## config.mk

```make
export PLATFORM = asap7
export DESIGN_NAME = fifo_reader
export DESIGN_NICKNAME = d
export VERILOG_FILES = /design/src/rtl/fifo_reader.sv
export SDC_FILE = /design/constraint.sdc
export NUM_CORES = 1
export LEC_CHECK = 0
export BUFFER_PORTS_ARGS = -buffer_cell BUFx4_ASAP7_75t_R
export CAP_MARGIN = 10
export CORE_AREA = 1 1 10.5 12.6
export CORNER = WC
export CTS_CLUSTER_SIZE = 12
export DETAILED_ROUTE_END_ITERATION = 7
export DIE_AREA = 0 0 11.5 13.6
export PLACE_DENSITY_LB_ADDON = 0.05
export SYNTH_ARGS = -nofsm -noshare
export SYNTH_HDL_FRONTEND = slang
export SYNTH_SLANG_ARGS = --single-unit
```

## constraint.sdc

```tcl
# times in ps, capacitances in fF
create_clock -name clk -period 1527 [get_ports clk]
set_clock_uncertainty 15 [all_clocks]
set_input_delay 305.4 -clock clk [delete_from_list [all_inputs] [get_ports clk]]
set_output_delay 305.4 -clock clk [all_outputs]
set_load 1 [all_outputs]
```

## src/rtl/fifo_reader.sv

```systemverilog
// -----------------------------------------------------------------------------
// fifo_reader
//
// Drains a standard synchronous FIFO (read data valid one cycle after the read
// strobe) into a valid/ready byte stream cut into frames of FRAME_LEN bytes.
// A 2-entry skid buffer behind a registered output stage lets the block keep
// one byte per cycle while absorbing downstream back-pressure without losing
// the word that is already in flight from the FIFO.
//
// Optional feature (macro FIFO_READER_PAD_EN):
//   When defined, a frame stalled on an empty FIFO for PAD_TIMEOUT consecutive
//   cycles is completed with PAD_BYTE fillers (m_last on the final one). When
//   undefined, the PAD state and its timeout counter do not exist and a stalled
//   frame waits indefinitely for more data.
//
// Parameters:
//   N_BIT       data byte width
//   FRAME_LEN   bytes per output frame (2..65535)
//   PAD_TIMEOUT empty-FIFO cycles before padding (1..255)
//   PAD_BYTE    padding value
//
// Ports:
//   clk        in   rising-edge clock
//   reset      in   asynchronous active-low reset
//   fifo_data  in   FIFO read data, valid the cycle after an accepted read
//   fifo_empty in   FIFO empty flag
//   fifo_rd    out  FIFO read strobe
//   m_data     out  stream data
//   m_valid    out  stream data valid
//   m_ready    in   downstream ready
//   m_last     out  last byte of frame (qualified by m_valid)
//   frame_cnt  out  completed frames, wraps 16'hFFFF -> 0
//   busy       out  high whenever the control state is not IDLE
// -----------------------------------------------------------------------------
module fifo_reader #(
  parameter int unsigned      N_BIT       = 8,
  parameter int unsigned      FRAME_LEN   = 16,
  parameter int unsigned      PAD_TIMEOUT = 8,
  parameter logic [N_BIT-1:0] PAD_BYTE    = 8'h00
) (
  input  logic             clk,
  input  logic             reset,
  input  logic [N_BIT-1:0] fifo_data,
  input  logic             fifo_empty,
  output logic             fifo_rd,
  output logic [N_BIT-1:0] m_data,
  output logic             m_valid,
  input  logic             m_ready,
  output logic             m_last,
  output logic [15:0]      frame_cnt,
  output logic             busy
);

  // Elaboration-time range checks on the configuration.
  if (FRAME_LEN < 2 || FRAME_LEN > 65535) begin : g_bad_frame_len
    $error("fifo_reader: FRAME_LEN must be in 2..65535");
  end
  if (PAD_TIMEOUT < 1 || PAD_TIMEOUT > 255) begin : g_bad_pad_timeout
    $error("fifo_reader: PAD_TIMEOUT must be in 1..255");
  end

  typedef enum logic [1:0] {
    IDLE   = 2'd0,
    STREAM = 2'd1,
`ifdef FIFO_READER_PAD_EN
    STALL  = 2'd2,
    PAD    = 2'd3
`else
    STALL  = 2'd2
`endif
  } state_e;

  // Index of the final byte of a frame; both frame counters wrap here.
  localparam logic [15:0] LAST_IDX = 16'(FRAME_LEN - 1);

  // Reset release synchroniser; activity is held off until both flops are set.
  logic [1:0]       rst_sync_q;

  state_e           state_q, state_d;
  logic [15:0]      issued_q, issued_d;     // reads (or pads) issued in current frame
  logic [15:0]      load_q, load_d;         // bytes loaded into the output stage in frame
  logic             inflight_q, inflight_d; // a read was issued last cycle
  logic [N_BIT-1:0] buf0_q, buf0_d;         // skid buffer head
  logic [N_BIT-1:0] buf1_q, buf1_d;         // skid buffer tail
  logic [1:0]       buf_cnt_q, buf_cnt_d;
  logic [N_BIT-1:0] m_data_q, m_data_d;
  logic             m_valid_q, m_valid_d;
  logic             m_last_q, m_last_d;
  logic [15:0]      frame_q, frame_d;

  logic             run_s;
  logic             out_free_s;
  logic             xfer_s;
  logic             last_xfer_s;
  logic             rd_s;
  logic             pop_s;
  logic             bypass_s;
  logic             push_s;
  logic             pad_load_s;
  logic             load_s;
  logic             rd_block_s;
  logic [N_BIT-1:0] load_data_s;

`ifdef FIFO_READER_PAD_EN
  localparam logic [7:0] TO_LAST = 8'(PAD_TIMEOUT - 1);
  logic [7:0]       to_q, to_d;             // consecutive empty cycles while stalled
`endif

  assign run_s       = rst_sync_q[1];
  assign out_free_s  = !m_valid_q || m_ready;
  assign xfer_s      = m_valid_q && m_ready;
  assign last_xfer_s = xfer_s && m_last_q;

`ifdef FIFO_READER_PAD_EN
  // Once padding starts, real data must stay in the FIFO for the next frame.
  assign rd_block_s  = (state_q == PAD);
  assign pad_load_s  = (state_q == PAD) && (buf_cnt_q == 2'd0) && !inflight_q &&
                       out_free_s && (issued_q != 16'd0);
`else
  assign rd_block_s  = 1'b0;
  assign pad_load_s  = 1'b0;
`endif

  // The read strobe is combinational on fifo_empty so the first byte reaches
  // the output two cycles after the FIFO goes non-empty. Budgeting against
  // buffered + in-flight words guarantees the returning word always has a
  // free slot even if the output is stalled. The issued-in-frame counter wraps
  // at LAST_IDX, so it is always below FRAME_LEN and frame N+1 reads only
  // begin after frame N's last read.
  assign rd_s = run_s && !fifo_empty && !rd_block_s &&
                ((buf_cnt_q + {1'b0, inflight_q}) < 2'd2);

  // The oldest word wins the output stage: buffer head, then the word arriving
  // from the FIFO, then a pad filler.
  assign pop_s    = out_free_s && (buf_cnt_q != 2'd0);
  assign bypass_s = out_free_s && (buf_cnt_q == 2'd0) && inflight_q;
  assign push_s   = inflight_q && !bypass_s;
  assign load_s   = pop_s || bypass_s || pad_load_s;

  // Reset release synchroniser.
  always_ff @(posedge clk or negedge reset) begin
    if (!reset) begin
      rst_sync_q <= 2'b00;
    end else begin
      rst_sync_q <= {rst_sync_q[0], 1'b1};
    end
  end

  // Control state register.
  always_ff @(posedge clk or negedge reset) begin
    if (!reset) begin
      state_q <= IDLE;
    end else begin
      state_q <= state_d;
    end
  end

  // Next-state logic.
  always_comb begin
    state_d = state_q;
`ifdef FIFO_READER_PAD_EN
    to_d    = 8'd0;
`endif
    case (state_q)
      IDLE: begin
        if (rd_s) begin
          state_d = STREAM;
        end else begin
          state_d = IDLE;
        end
      end
      STREAM: begin
        // issued_q != 0 means a frame's reads are only partly issued.
        if (fifo_empty && (issued_q != 16'd0)) begin
          state_d = STALL;
        end else if (last_xfer_s && fifo_empty && (buf_cnt_q == 2'd0) && !inflight_q) begin
          state_d = IDLE;
        end else begin
          state_d = STREAM;
        end
      end
      STALL: begin
        if (!fifo_empty) begin
          state_d = STREAM;
`ifdef FIFO_READER_PAD_EN
        end else if (to_q == TO_LAST) begin
          state_d = PAD;
        end else begin
          state_d = STALL;
          to_d    = to_q + 8'd1;
`else
        end else begin
          state_d = STALL;
`endif
        end
      end
`ifdef FIFO_READER_PAD_EN
      PAD: begin
        // issued_q back at zero means the last filler has been loaded.
        if (last_xfer_s && (issued_q == 16'd0)) begin
          state_d = IDLE;
        end else begin
          state_d = PAD;
        end
      end
`endif
      default: begin
        state_d = IDLE;
      end
    endcase
  end

`ifdef FIFO_READER_PAD_EN
  // Pad timeout counter.
  always_ff @(posedge clk or negedge reset) begin
    if (!reset) begin
      to_q <= 8'd0;
    end else begin
      to_q <= to_d;
    end
  end
`endif

  // Datapath next-state: counters, skid buffer, output stage, frame count.
  always_comb begin
    issued_d   = issued_q;
    load_d     = load_q;
    inflight_d = rd_s;
    buf0_d     = buf0_q;
    buf1_d     = buf1_q;
    buf_cnt_d  = buf_cnt_q;
    m_data_d   = m_data_q;
    m_valid_d  = m_valid_q;
    m_last_d   = m_last_q;
    frame_d    = frame_q;

    if (pop_s) begin
      load_data_s = buf0_q;
    end else if (bypass_s) begin
      load_data_s = fifo_data;
    end else begin
      load_data_s = PAD_BYTE;
    end

    if (rd_s || pad_load_s) begin
      if (issued_q == LAST_IDX) begin
        issued_d = 16'd0;
      end else begin
        issued_d = issued_q + 16'd1;
      end
    end else begin
      issued_d = issued_q;
    end

    case ({pop_s, push_s})
      2'b10: begin
        buf0_d    = buf1_q;
        buf_cnt_d = buf_cnt_q - 2'd1;
      end
      2'b01: begin
        if (buf_cnt_q == 2'd0) begin
          buf0_d = fifo_data;
        end else begin
          buf1_d = fifo_data;
        end
        buf_cnt_d = buf_cnt_q + 2'd1;
      end
      2'b11: begin
        if (buf_cnt_q == 2'd1) begin
          buf0_d = fifo_data;
        end else begin
          buf0_d = buf1_q;
          buf1_d = fifo_data;
        end
      end
      default: begin
        buf_cnt_d = buf_cnt_q;
      end
    endcase

    if (load_s) begin
      m_data_d  = load_data_s;
      m_valid_d = 1'b1;
      m_last_d  = (load_q == LAST_IDX);
      if (load_q == LAST_IDX) begin
        load_d = 16'd0;
      end else begin
        load_d = load_q + 16'd1;
      end
    end else if (xfer_s) begin
      m_valid_d = 1'b0;
      m_last_d  = 1'b0;
    end else begin
      m_valid_d = m_valid_q;
    end

    if (last_xfer_s) begin
      frame_d = frame_q + 16'd1;
    end else begin
      frame_d = frame_q;
    end
  end

  // Datapath registers.
  always_ff @(posedge clk or negedge reset) begin
    if (!reset) begin
      issued_q   <= 16'd0;
      load_q     <= 16'd0;
      inflight_q <= 1'b0;
      buf0_q     <= '0;
      buf1_q     <= '0;
      buf_cnt_q  <= 2'd0;
      m_data_q   <= '0;
      m_valid_q  <= 1'b0;
      m_last_q   <= 1'b0;
      frame_q    <= 16'd0;
    end else begin
      issued_q   <= issued_d;
      load_q     <= load_d;
      inflight_q <= inflight_d;
      buf0_q     <= buf0_d;
      buf1_q     <= buf1_d;
      buf_cnt_q  <= buf_cnt_d;
      m_data_q   <= m_data_d;
      m_valid_q  <= m_valid_d;
      m_last_q   <= m_last_d;
      frame_q    <= frame_d;
    end
  end

  assign fifo_rd   = rd_s;
  assign m_data    = m_data_q;
  assign m_valid   = m_valid_q;
  assign m_last    = m_last_q;
  assign frame_cnt = frame_q;
  assign busy      = (state_q != IDLE);

endmodule

```

==> results of run 1 <==
area by class of cell:
cell class	instances	area [um^2]
tie	82	3.59
tap	84	2.45
multi-input combinational	210	23.7
inverter	53	2.32
timing repair buffer	40	4.05
fill	599	38.5
clock buffer	15	1.72
clock inverter	1	0.0729
sequential	81	30.7
power by group through the flow:
stage	Combinational (mW)	Sequential (mW)	Clock, mW
CTS	0.0659	0.0872	0.0320
finish	0.0658	0.0872	0.0316
detailed placement	0.0657	0.0884	0
global route	0.0694	0.0887	0.0337
global placement	0.0650	0.0881	0
floorplan	0.0557	0.0841	0
flip-flops by register name, summed over array words and instances, names as in the netlist:
signal and count:
m_data 8, m_valid 1, rst_sync_q 2, load_q 16, frame_cnt 16, buf0_q 8, inflight_q 1, buf1_q 8
state_q 2, issued_q 16, buf_cnt_q 2, m_last 1
logic make-up after synthesis:
kind of cell | after synthesis | synth area share, %
DFF | 81 | 53.2
other | 1 | 0.0758
and+or+nand+nor | 108 | 17.3
xor gates and xnor gates | 40 | 11.2
AOI/OAI and AO/OA | 62 | 12.7
buffers and inverters | 65 | 5.66
routing by layer:
layer | wire length [um] | GRT usage (%) | vias up
M5 | 21 | 2.44 | 0
M1 | - | - | 1349
M6 | 0 | 0 | 0
M4 | 70 | 2.56 | 26
M2 | 366 | 17.4 | 2039
M3 | 499 | 16.2 | 173
M7 | 0 | 0 | -
placed cells by master, fill, tap and decap left out:
cell and count:
OR4x1 12, AND4x1 3, AO21x1 8, AND5x1 4
AOI21x1 9, NAND2x1 16, AND2x2 9, OR3x1 33
TIEHIx1 82, BUFx4 48, XOR2x2 22, AOI22x1 8
OAI21x1 9, NOR2x1 8, OR5x1 6, BUFx10 2
XNOR2x2 16, OA21x2 11, OA211x2 9, INVx1 53
INVx3 1, AND3x1 7, OAI22x1 8, XNOR2x1 2
BUFx2 4, BUFx8 1, OR2x2 10, DFFASRHQNx1 81
worst max path at each step:
| stage | startpoint | to | slack, ps | depth (start not counted) |
|---|---|---|---|---|
| after floorplan | fifo_empty | fifo_rd | 783 | 3 |
| after global placement | fifo_empty | fifo_rd | 694 | 5 |
| after detailed placement | fifo_empty | fifo_rd | 691 | 5 |
| after CTS | fifo_empty | fifo_rd | 691 | 5 |
| after global routing | fifo_empty | fifo_rd | 683 | 5 |
| final | fifo_empty | fifo_rd | 691 | 5 |
==> run_results.csv, run 1 <==
group,metric,value,unit
finish,fin_util,64.0,%
critical_path,cp.required,1207,ps
die,core_area,107,um^2
die,ios,40,
finish,final_cell_count_no_fill,566,
clock_tree,cts_hold_buf,0,
drt,drt_iter0_drc,102,
die,die_h,13.6,um
place,gp_congestion,0.517,
synth,ys_types,25,
clock_tree,post_cts_resized,0,
critical_path,regToRegEndpoint,"buf0_q[7]",
pwr,power_frac_seq,47.3,%
place,placedInstanceArea,66.8,um^2
critical_path,rr_worst_depth,5,
die,start_util,53.9,%
sta,maxSlewViolCount,0,
place,pre_cts_ws,691,ps
clock_tree,clk_pin_slew,35,ps
critical_path,cp_cell_sequence,"BUFx4 > OR2x2 > AO21x1 > INVx1 > BUFx4",
finish,design_area,68.6,um^2
sta,finalHoldViolCount,0,
outcome,status,"finished, final reports clean",
clock_tree,cts_tree,"done",
min_path,hold_end,"rst_sync_q[1]",
critical_path,max_stage_delay,56,ps
clock_tree,postCtsSetupBuffers,0,
synth,yosys.area.top_type_share,53.2,%
pwr,p_int,0.122,mW
drt,routed_wl,957,um
place,place_inst,550,
finish,nets,489,
synth,yosysMostFrequentCell,"DFFASRHQNx1",
die,core.rowCount,42,
drt,firstDrtPassIters,4,
critical_path,crit-reg2reg-launch,"buf_cnt_q[0]",
sta,period_share,54.8,%
pwr,power_switching,0.0624,mW
critical_path,setup.worst_path.start_class,"input pin",
min_path,hp-class,"flop to flop",
clock_tree,htree_levels,3,
global_route,grt-ovfl-total,0,
critical_path,worst-setup-path-type,"input pin to primary output",
global_route,grt.total_usage,7.87,%
finish,syn2layout_area_growth,18.9,%
pwr,power_per_cell_area,2690,nW/um^2
global_route,grt_pass1_vias,3426,
critical_path,ff2ff_setup_slack,893,ps
synth,ys_ff_latch,81,
synth,synth_area,57.7,um^2
drt,wire_per_inst,1.69,um
sta,worstMarginPinSlew,238,ps
critical_path,worstPathArrival,516,ps
critical_path,slowest_stage,"AO21x1",
global_route,grt_pass1_wl,1600,um
drt,vias,3587,
die,die_area,156,um^2
drt,via_per_inst,6.34,
place,io_buffers,39,
sta,rsz0062_at_grt,"no",
critical_path,path_max_fanout,7,
synth,yosysTopAreaCell,"DFFASRHQNx1",
synth,avgSynthCellArea,0.162,um^2
sta,setup_violations,0,
pwr,p_leak,572,nW
synth,netlist_instances,357,
flow_run,drv_cap,0,
clock_tree,cts_max_path_buffers,2,
synth,synth-async-reset-ratio,100,%
synth,ys_top_cells_by_area,"DFFASRHQNx1 53%, XOR2x2 6.1%, OR3x1 5.0%, XNOR2x2 4.4%, INVx1 4.0%",
synth,ys_seq_area_share,53.2,%
clock_tree,clock_latency,92,ps
sta,fin_ws,691,ps
global_route,grt_max_degree,48,
clock_tree,cts_root_buf,"BUFx4",
synth,ys.flop_type,"DFFASRHQNx1",
clock_tree,numClockSinks,81,
min_path,holdPathStages,1,
drt,ant_nets,0,
critical_path,path_common_cell,"BUFx4",
critical_path,path_buf_inv,3,
sta,fmax,1200,MHz
pwr,ir_worst_vdd,1.50,mV
pwr,p_sw_share,33.8,%
critical_path,crit_family,"buffers and inverters",
synth,synth_top_cells_by_count,"81 x DFFASRHQNx1, 53 x INVx1, 33 x OR3x1, 22 x XOR2x2",
pwr,clkPwrFrac,17.1,%
sta,setup_tns,0,ps
pwr,p_total,0.185,mW
finish,n_antenna_cell,0,
drt,drc,0,
synth,yosysWarnings,1,
pwr,comb_power_share,35.6,%
clock_tree,cts_inserted_buffers,9,
place,dpl.hpwl,694,um
sta,layout_min_cycle_time,836,ps
min_path,worst_hold_startpoint,"rst_sync_q[0]",
critical_path,end_kind,"primary output",
sta,whs,54.5,ps
sta,maxSlewHeadroom,25.5,%
die,die_w,11.5,um
finish,drive_gt1_share,27.6,%
No activity file was read; power rests on OpenSTA's default activity.
==> run 2, diff against run 1 <==
Clock period 1527 ps to 850 ps, I/O delays scaled along.
==> run_results.csv, run 2 (synthesis gave the netlist of run 1 again) <==
group,metric,value,unit
place,gp_congestion,0.530,
sta,setup_tns,0,ps
sta,whs,54.0,ps
min_path,hp-class,"flop to flop",
die,die_area,156,um^2
critical_path,slowest_stage,"DFFASRHQNx1",
clock_tree,cts_inserted_buffers,9,
sta,layout_min_cycle_time,657,ps
pwr,p_leak,577,nW
die,ios,40,
clock_tree,cts_max_path_buffers,2,
place,io_buffers,39,
drt,drc,0,
clock_tree,postCtsSetupBuffers,0,
finish,layout_common_cells,"82 x TIEHIx1, 81 x DFFASRHQNx1, 53 x INVx1",
drt,wire_per_inst,1.65,um
critical_path,worst-setup-path-type,"flop to primary output",
die,die_h,13.6,um
sta,maxSlewHeadroom,28.2,%
sta,period_share,77.2,%
drt,drt_iter0_drc,101,
finish,final_common_cell,"TIEHIx1",
drt,routed_wl,936,um
critical_path,worstPathArrival,472,ps
critical_path,path_buf_inv,2,
clock_tree,post_cts_resized,0,
pwr,p_total,0.332,mW
sta,fmax,1520,MHz
critical_path,crit_family,"flip-flops",
critical_path,path_max_fanout,18,
clock_tree,htree_levels,3,
sta,setup_violations,0,
flow_run,drv_cap,0,
pwr,power_per_cell_area,4830,nW/um^2
clock_tree,clock_latency,92,ps
finish,syn2layout_area_growth,19.2,%
finish,nets,491,
clock_tree,clk_pin_slew,35,ps
sta,finalHoldViolCount,0,
global_route,m4_usage,1.85,%
sta,maxSlewViolCount,0,
drt,wl_m2,360,um
global_route,grt_pass1_wl,1570,um
clock_tree,cts_hold_buf,0,
pwr,ir_worst_vdd,2.59,mV
global_route,gr-usage-m2,17.0,%
global_route,m3_usage,15.9,%
finish,n_antenna_cell,0,
clock_tree,numClockSinks,81,
global_route,grt_max_degree,56,
drt,via_per_inst,6.32,
place,dpl.hpwl,680,um
global_route,grt_pass1_vias,3423,
drt,vias,3592,
die,die_w,11.5,um
drt,firstDrtPassIters,3,
die,start_util,53.9,%
die,core.rowCount,42,
critical_path,cp.required,665,ps
clock_tree,cts_tree,"done",
critical_path,setup.worst_path.start_class,"flop",
finish,fin_util,64.2,%
die,core_area,107,um^2
drt,dr_wl_m4,65,um
sta,worstMarginPinSlew,230,ps
critical_path,cp_cell_sequence,"OR3x1 > AO21x1 > INVx1 > BUFx4",
global_route,grt.total_usage,7.69,%
sta,rsz0062_at_grt,"no",
critical_path,end_kind,"primary output",
global_route,grt.busiest_layer,"M2",
drt,ant_nets,0,
drt,wl_m3,481,um
finish,drive_gt1_share,27.9,%
outcome,status,"finished, final reports clean",
clock_tree,cts_root_buf,"BUFx4",
critical_path,max_stage_delay,179,ps
global_route,grt-ovfl-total,0,
[run 2: final timing paths]
path | start | endpoint | slack [ps] | depth (start not counted)
min | rst_sync_q[0] | rst_sync_q[1] | 54 | 1
max reg2reg | inflight_q | issued_q[11] | 269 | 5
min reg2reg | rst_sync_q[0] | rst_sync_q[1] | 54 | 1
max | inflight_q | fifo_rd | 193 | 4
max in group asynchronous | reset | rst_sync_q[0] | 541 | 2
min in group asynchronous | reset | frame_cnt[9] | 97 | 1
[run 2: final cells by class]
type | instances | area [um^2]
clock buffers | 15 | 1.79
clock inverters | 1 | 0.0729
fillers | 594 | 38.3
inverters | 53 | 2.32
multi-input cells | 210 | 23.7
flip-flops and latches | 81 | 30.7
well taps | 84 | 2.45
tie cells | 82 | 3.59
repair buffers | 42 | 4.20
[run 2: report_power, final]
part           total [mW]  switching, mW  internal [mW]  leakage (nW)
clock              0.0580         0.0278         0.0301          31.9
combinational       0.118         0.0529         0.0652           341
sequential          0.156         0.0309          0.125           203
total               0.332          0.112          0.220           577
[run 2: worst register-to-register path, stage delays in order, from the launching register on]
cell         delay (ps)
DFFASRHQNx1         175
OR3x1                65
AO21x1               57
OR4x1               103
OR5x1                86
XOR2x2               53
[run 2: per-stage QoR]
stage	setup WS [ps]	instances	cell area [um^2]
finish	193	568	68.8
global route	175	568	68.8
CTS	192	568	68.8
detailed placement	260	552	67.0
global placement	262	552	67.0
floorplan	317	438	61.3
[run 2: layer usage]
layer,up-vias,part of all wire (%)
M1,1353,-
M4,31,6.9
M5,0,3.0
M2,2039,38
M3,169,51
M6,0,0
M7,-,0
==> run 3, diff against run 2 <==
Settings changed: ABC_AREA from default to 1, CORE_AREA 1 1 10.5 12.6 to 1 1 11 13.2, DIE_AREA 0 0 11.5 13.6 to 0 0 12 14.2.
Clock period 850 ps to 550 ps, I/O delays scaled along.
==> run_results.csv, run 3 <==
group,metric,value,unit
synth,yosysTopAreaCell,"DFFASRHQNx1",
pwr,clkPwrFrac,17.6,%
clock_tree,clock_latency,92,ps
outcome,status,"finished, final reports clean",
clock_tree,clk_pin_slew,36,ps
finish,drive_gt1_share,24.4,%
die,die_h,14.2,um
sta,period_share,97.1,%
sta,setup_tns,0,ps
drt,routed_wl,973,um
pwr,p_leak,718,nW
pwr,power_switching,0.186,mW
finish,nets,569,
place,gp_congestion,0.517,
finish,syn2layout_area_growth,18.7,%
synth,ys_ff_latch,81,
synth,ys_seq_area_share,48.4,%
sta,fin_ws,16.1,ps
sta,finalHoldViolCount,0,
synth,ys_types,30,
die,core.rowCount,44,
global_route,grt_pass1_vias,3711,
sta,setup_violations,0,
sta,layout_min_cycle_time,534,ps
finish,design_area,75.4,um^2
synth,ys_top_cells_by_area,"DFFASRHQNx1 48%, NOR2x1 6.9%, XOR2x2 6.8%, INVx1 5.0%, NAND2x1 4.7%",
place,io_buffers,39,
drt,ant_nets,0,
critical_path,path_max_fanout,8,
clock_tree,cts_root_buf,"BUFx4",
synth,yosys.area.top_type_share,48.4,%
pwr,p_int,0.330,mW
critical_path,setup.worst_path.start_class,"flop",
clock_tree,cts_hold_buf,0,
global_route,grt-ovfl-total,0,
critical_path,worst-setup-path-type,"flop to primary output",
clock_tree,cts_tree,"done",
clock_tree,numClockSinks,81,
clock_tree,postCtsSetupBuffers,4,
drt,vias,3855,
die,ios,40,
drt,drc,0,
global_route,grt.total_usage,7.32,%
pwr,p_sw_share,36.0,%
sta,fmax,1870,MHz
finish,n_antenna_cell,0,
critical_path,ff2ff_setup_slack,91,ps
drt,dr_wl_m4,48,um
sta,worstMarginPinSlew,228,ps
drt,via_per_inst,5.93,
pwr,ir_worst_vdd,2.13,mV
clock_tree,post_cts_resized,0,
clock_tree,cts_max_path_buffers,2,
drt,wl_m3,504,um
drt,firstDrtPassIters,4,
pwr,comb_power_share,40.7,%
synth,netlist_instances,426,
synth,synth_top_cells_by_count,"81 x DFFASRHQNx1, 72 x INVx1, 50 x NOR2x1, 34 x NAND2x1, 27 x XOR2x2",
synth,avgSynthCellArea,0.149,um^2
synth,ys.flop_type,"DFFASRHQNx1",
sta,rsz0062_at_grt,"no",
drt,wire_per_inst,1.50,um
critical_path,slowest_stage,"DFFASRHQNx1",
synth,synth_area,63.5,um^2
global_route,grt_pass1_wl,1650,um
critical_path,worstPathArrival,409,ps
global_route,grt_max_degree,57,
critical_path,cp_cell_sequence,"NOR2x2 > NAND2x1 > AOI21x1 > BUFx4",
die,start_util,53.8,%
critical_path,end_kind,"primary output",
place,pre_cts_ws,90.9,ps
pwr,power_frac_seq,41.7,%
drt,drt_iter0_drc,50,
synth,yosysMostFrequentCell,"DFFASRHQNx1",
die,die_w,12,um
finish,layout_common_cells,"82 x TIEHIx1, 81 x DFFASRHQNx1, 72 x INVx1",
place,dpl.hpwl,709,um
place,placedInstanceArea,73.2,um^2
die,die_area,170,um^2
clock_tree,htree_levels,3,
critical_path,max_stage_delay,127,ps
synth,yosysWarnings,1,
sta,whs,41.9,ps
synth,synth-async-reset-ratio,100,%
critical_path,cp.required,425,ps
finish,final_common_cell,"TIEHIx1",
die,core_area,118,um^2
sta,maxSlewViolCount,0,
sta,maxSlewHeadroom,28.7,%
pwr,power_per_cell_area,6860,nW/um^2
drt,wl_m2,387,um
clock_tree,cts_inserted_buffers,9,
min_path,hp-class,"input pin to asynchronous set/reset pin",
flow_run,drv_cap,0,
[run 3: changes by cell type in the layout (fill, tap and decap cells not counted), sizes merged, moves of 8 or more]
| cell | previous run | this run |
|---|---|---|
| NAND3 | 0 | 12 |
| OA211 | 9 | 0 |
| OR3 | 33 | 5 |
| AOI21 | 9 | 20 |
| XNOR2 | 18 | 2 |
| OAI22 | 8 | 0 |
| AND2 | 9 | 22 |
| AO21 | 8 | 21 |
| OR4 | 12 | 2 |
| NOR2 | 8 | 56 |
| INV | 54 | 76 |
| AO221 | 0 | 8 |
| NAND2 | 16 | 38 |
[run 3: area by class of cell]
type / instances / area [um^2]
clock buffer: 15 / 1.79
clock inverter: 1 / 0.0729
fill: 649 / 42.7
inverter: 75 / 3.32
multi-input combinational: 262 / 28.8
sequential: 81 / 30.7
tap: 88 / 2.57
tie: 82 / 3.59
timing repair buffer: 46 / 4.56
[run 3: worst max-delay path: cells and delay by family, from the launching register on]
kind	cells	cell delay (ps)
and+or+nand+nor	2	62
AOI/OAI and AO/OA	1	63
buffers and inverters	1	66
DFF	1	127
[run 3: power groups by stage]
stage | Combinational (mW) | Sequential, mW | Clock [mW]
2_1_floorplan | 0.177 | 0.216 | 0
3_3_place_gp | 0.203 | 0.222 | 0
3_5_place_dp | 0.205 | 0.222 | 0
4_1_cts | 0.212 | 0.216 | 0.0925
5_1_grt | 0.223 | 0.218 | 0.0956
6_report | 0.210 | 0.215 | 0.0912
[run 3: final timing paths]
| path | from | endpoint | cells past startpoint |
|---|---|---|---|
| setup reg to reg | buf_cnt_q[1] | load_q[1] | 6 |
| hold reg to reg | rst_sync_q[0] | rst_sync_q[1] | 1 |
| min in group clk | fifo_data[6] | buf1_q[6] | 2 |
| setup / recovery | inflight_q | fifo_rd | 4 |
| max in group asynchronous | reset | frame_cnt[6] | 2 |
| hold / removal | reset | load_q[8] | 1 |
[run 3: cell families (layout without fill, tap and decap cells)]
kind of cell | Yosys count | in the layout | synth area share [%]
other cells | 1 | 82 | 0.0689
flops | 81 | 81 | 48.4
compound gates | 70 | 70 | 12.2
simple gates | 162 | 162 | 25.5
xor+xnor | 30 | 30 | 7.60
buf+inv | 82 | 137 | 6.27
[run 3: metal layers]
metal / part of all wire (%) / track usage (%)
M7: 0 / 0
M6: 0 / 0
M5: 3.5 / 2.62
M4: 4.9 / 1.42
M3: 52 / 15.5
M2: 40 / 16.2
[run 3: per-stage QoR]
stage,std cells,util [%],power (mW)
after global routing,650,63.9,0.537
after CTS,650,63.9,0.520
after global placement,630,62.0,0.424
final,650,63.9,0.517
after detailed placement,630,62.0,0.427
after floorplan,507,-,0.393
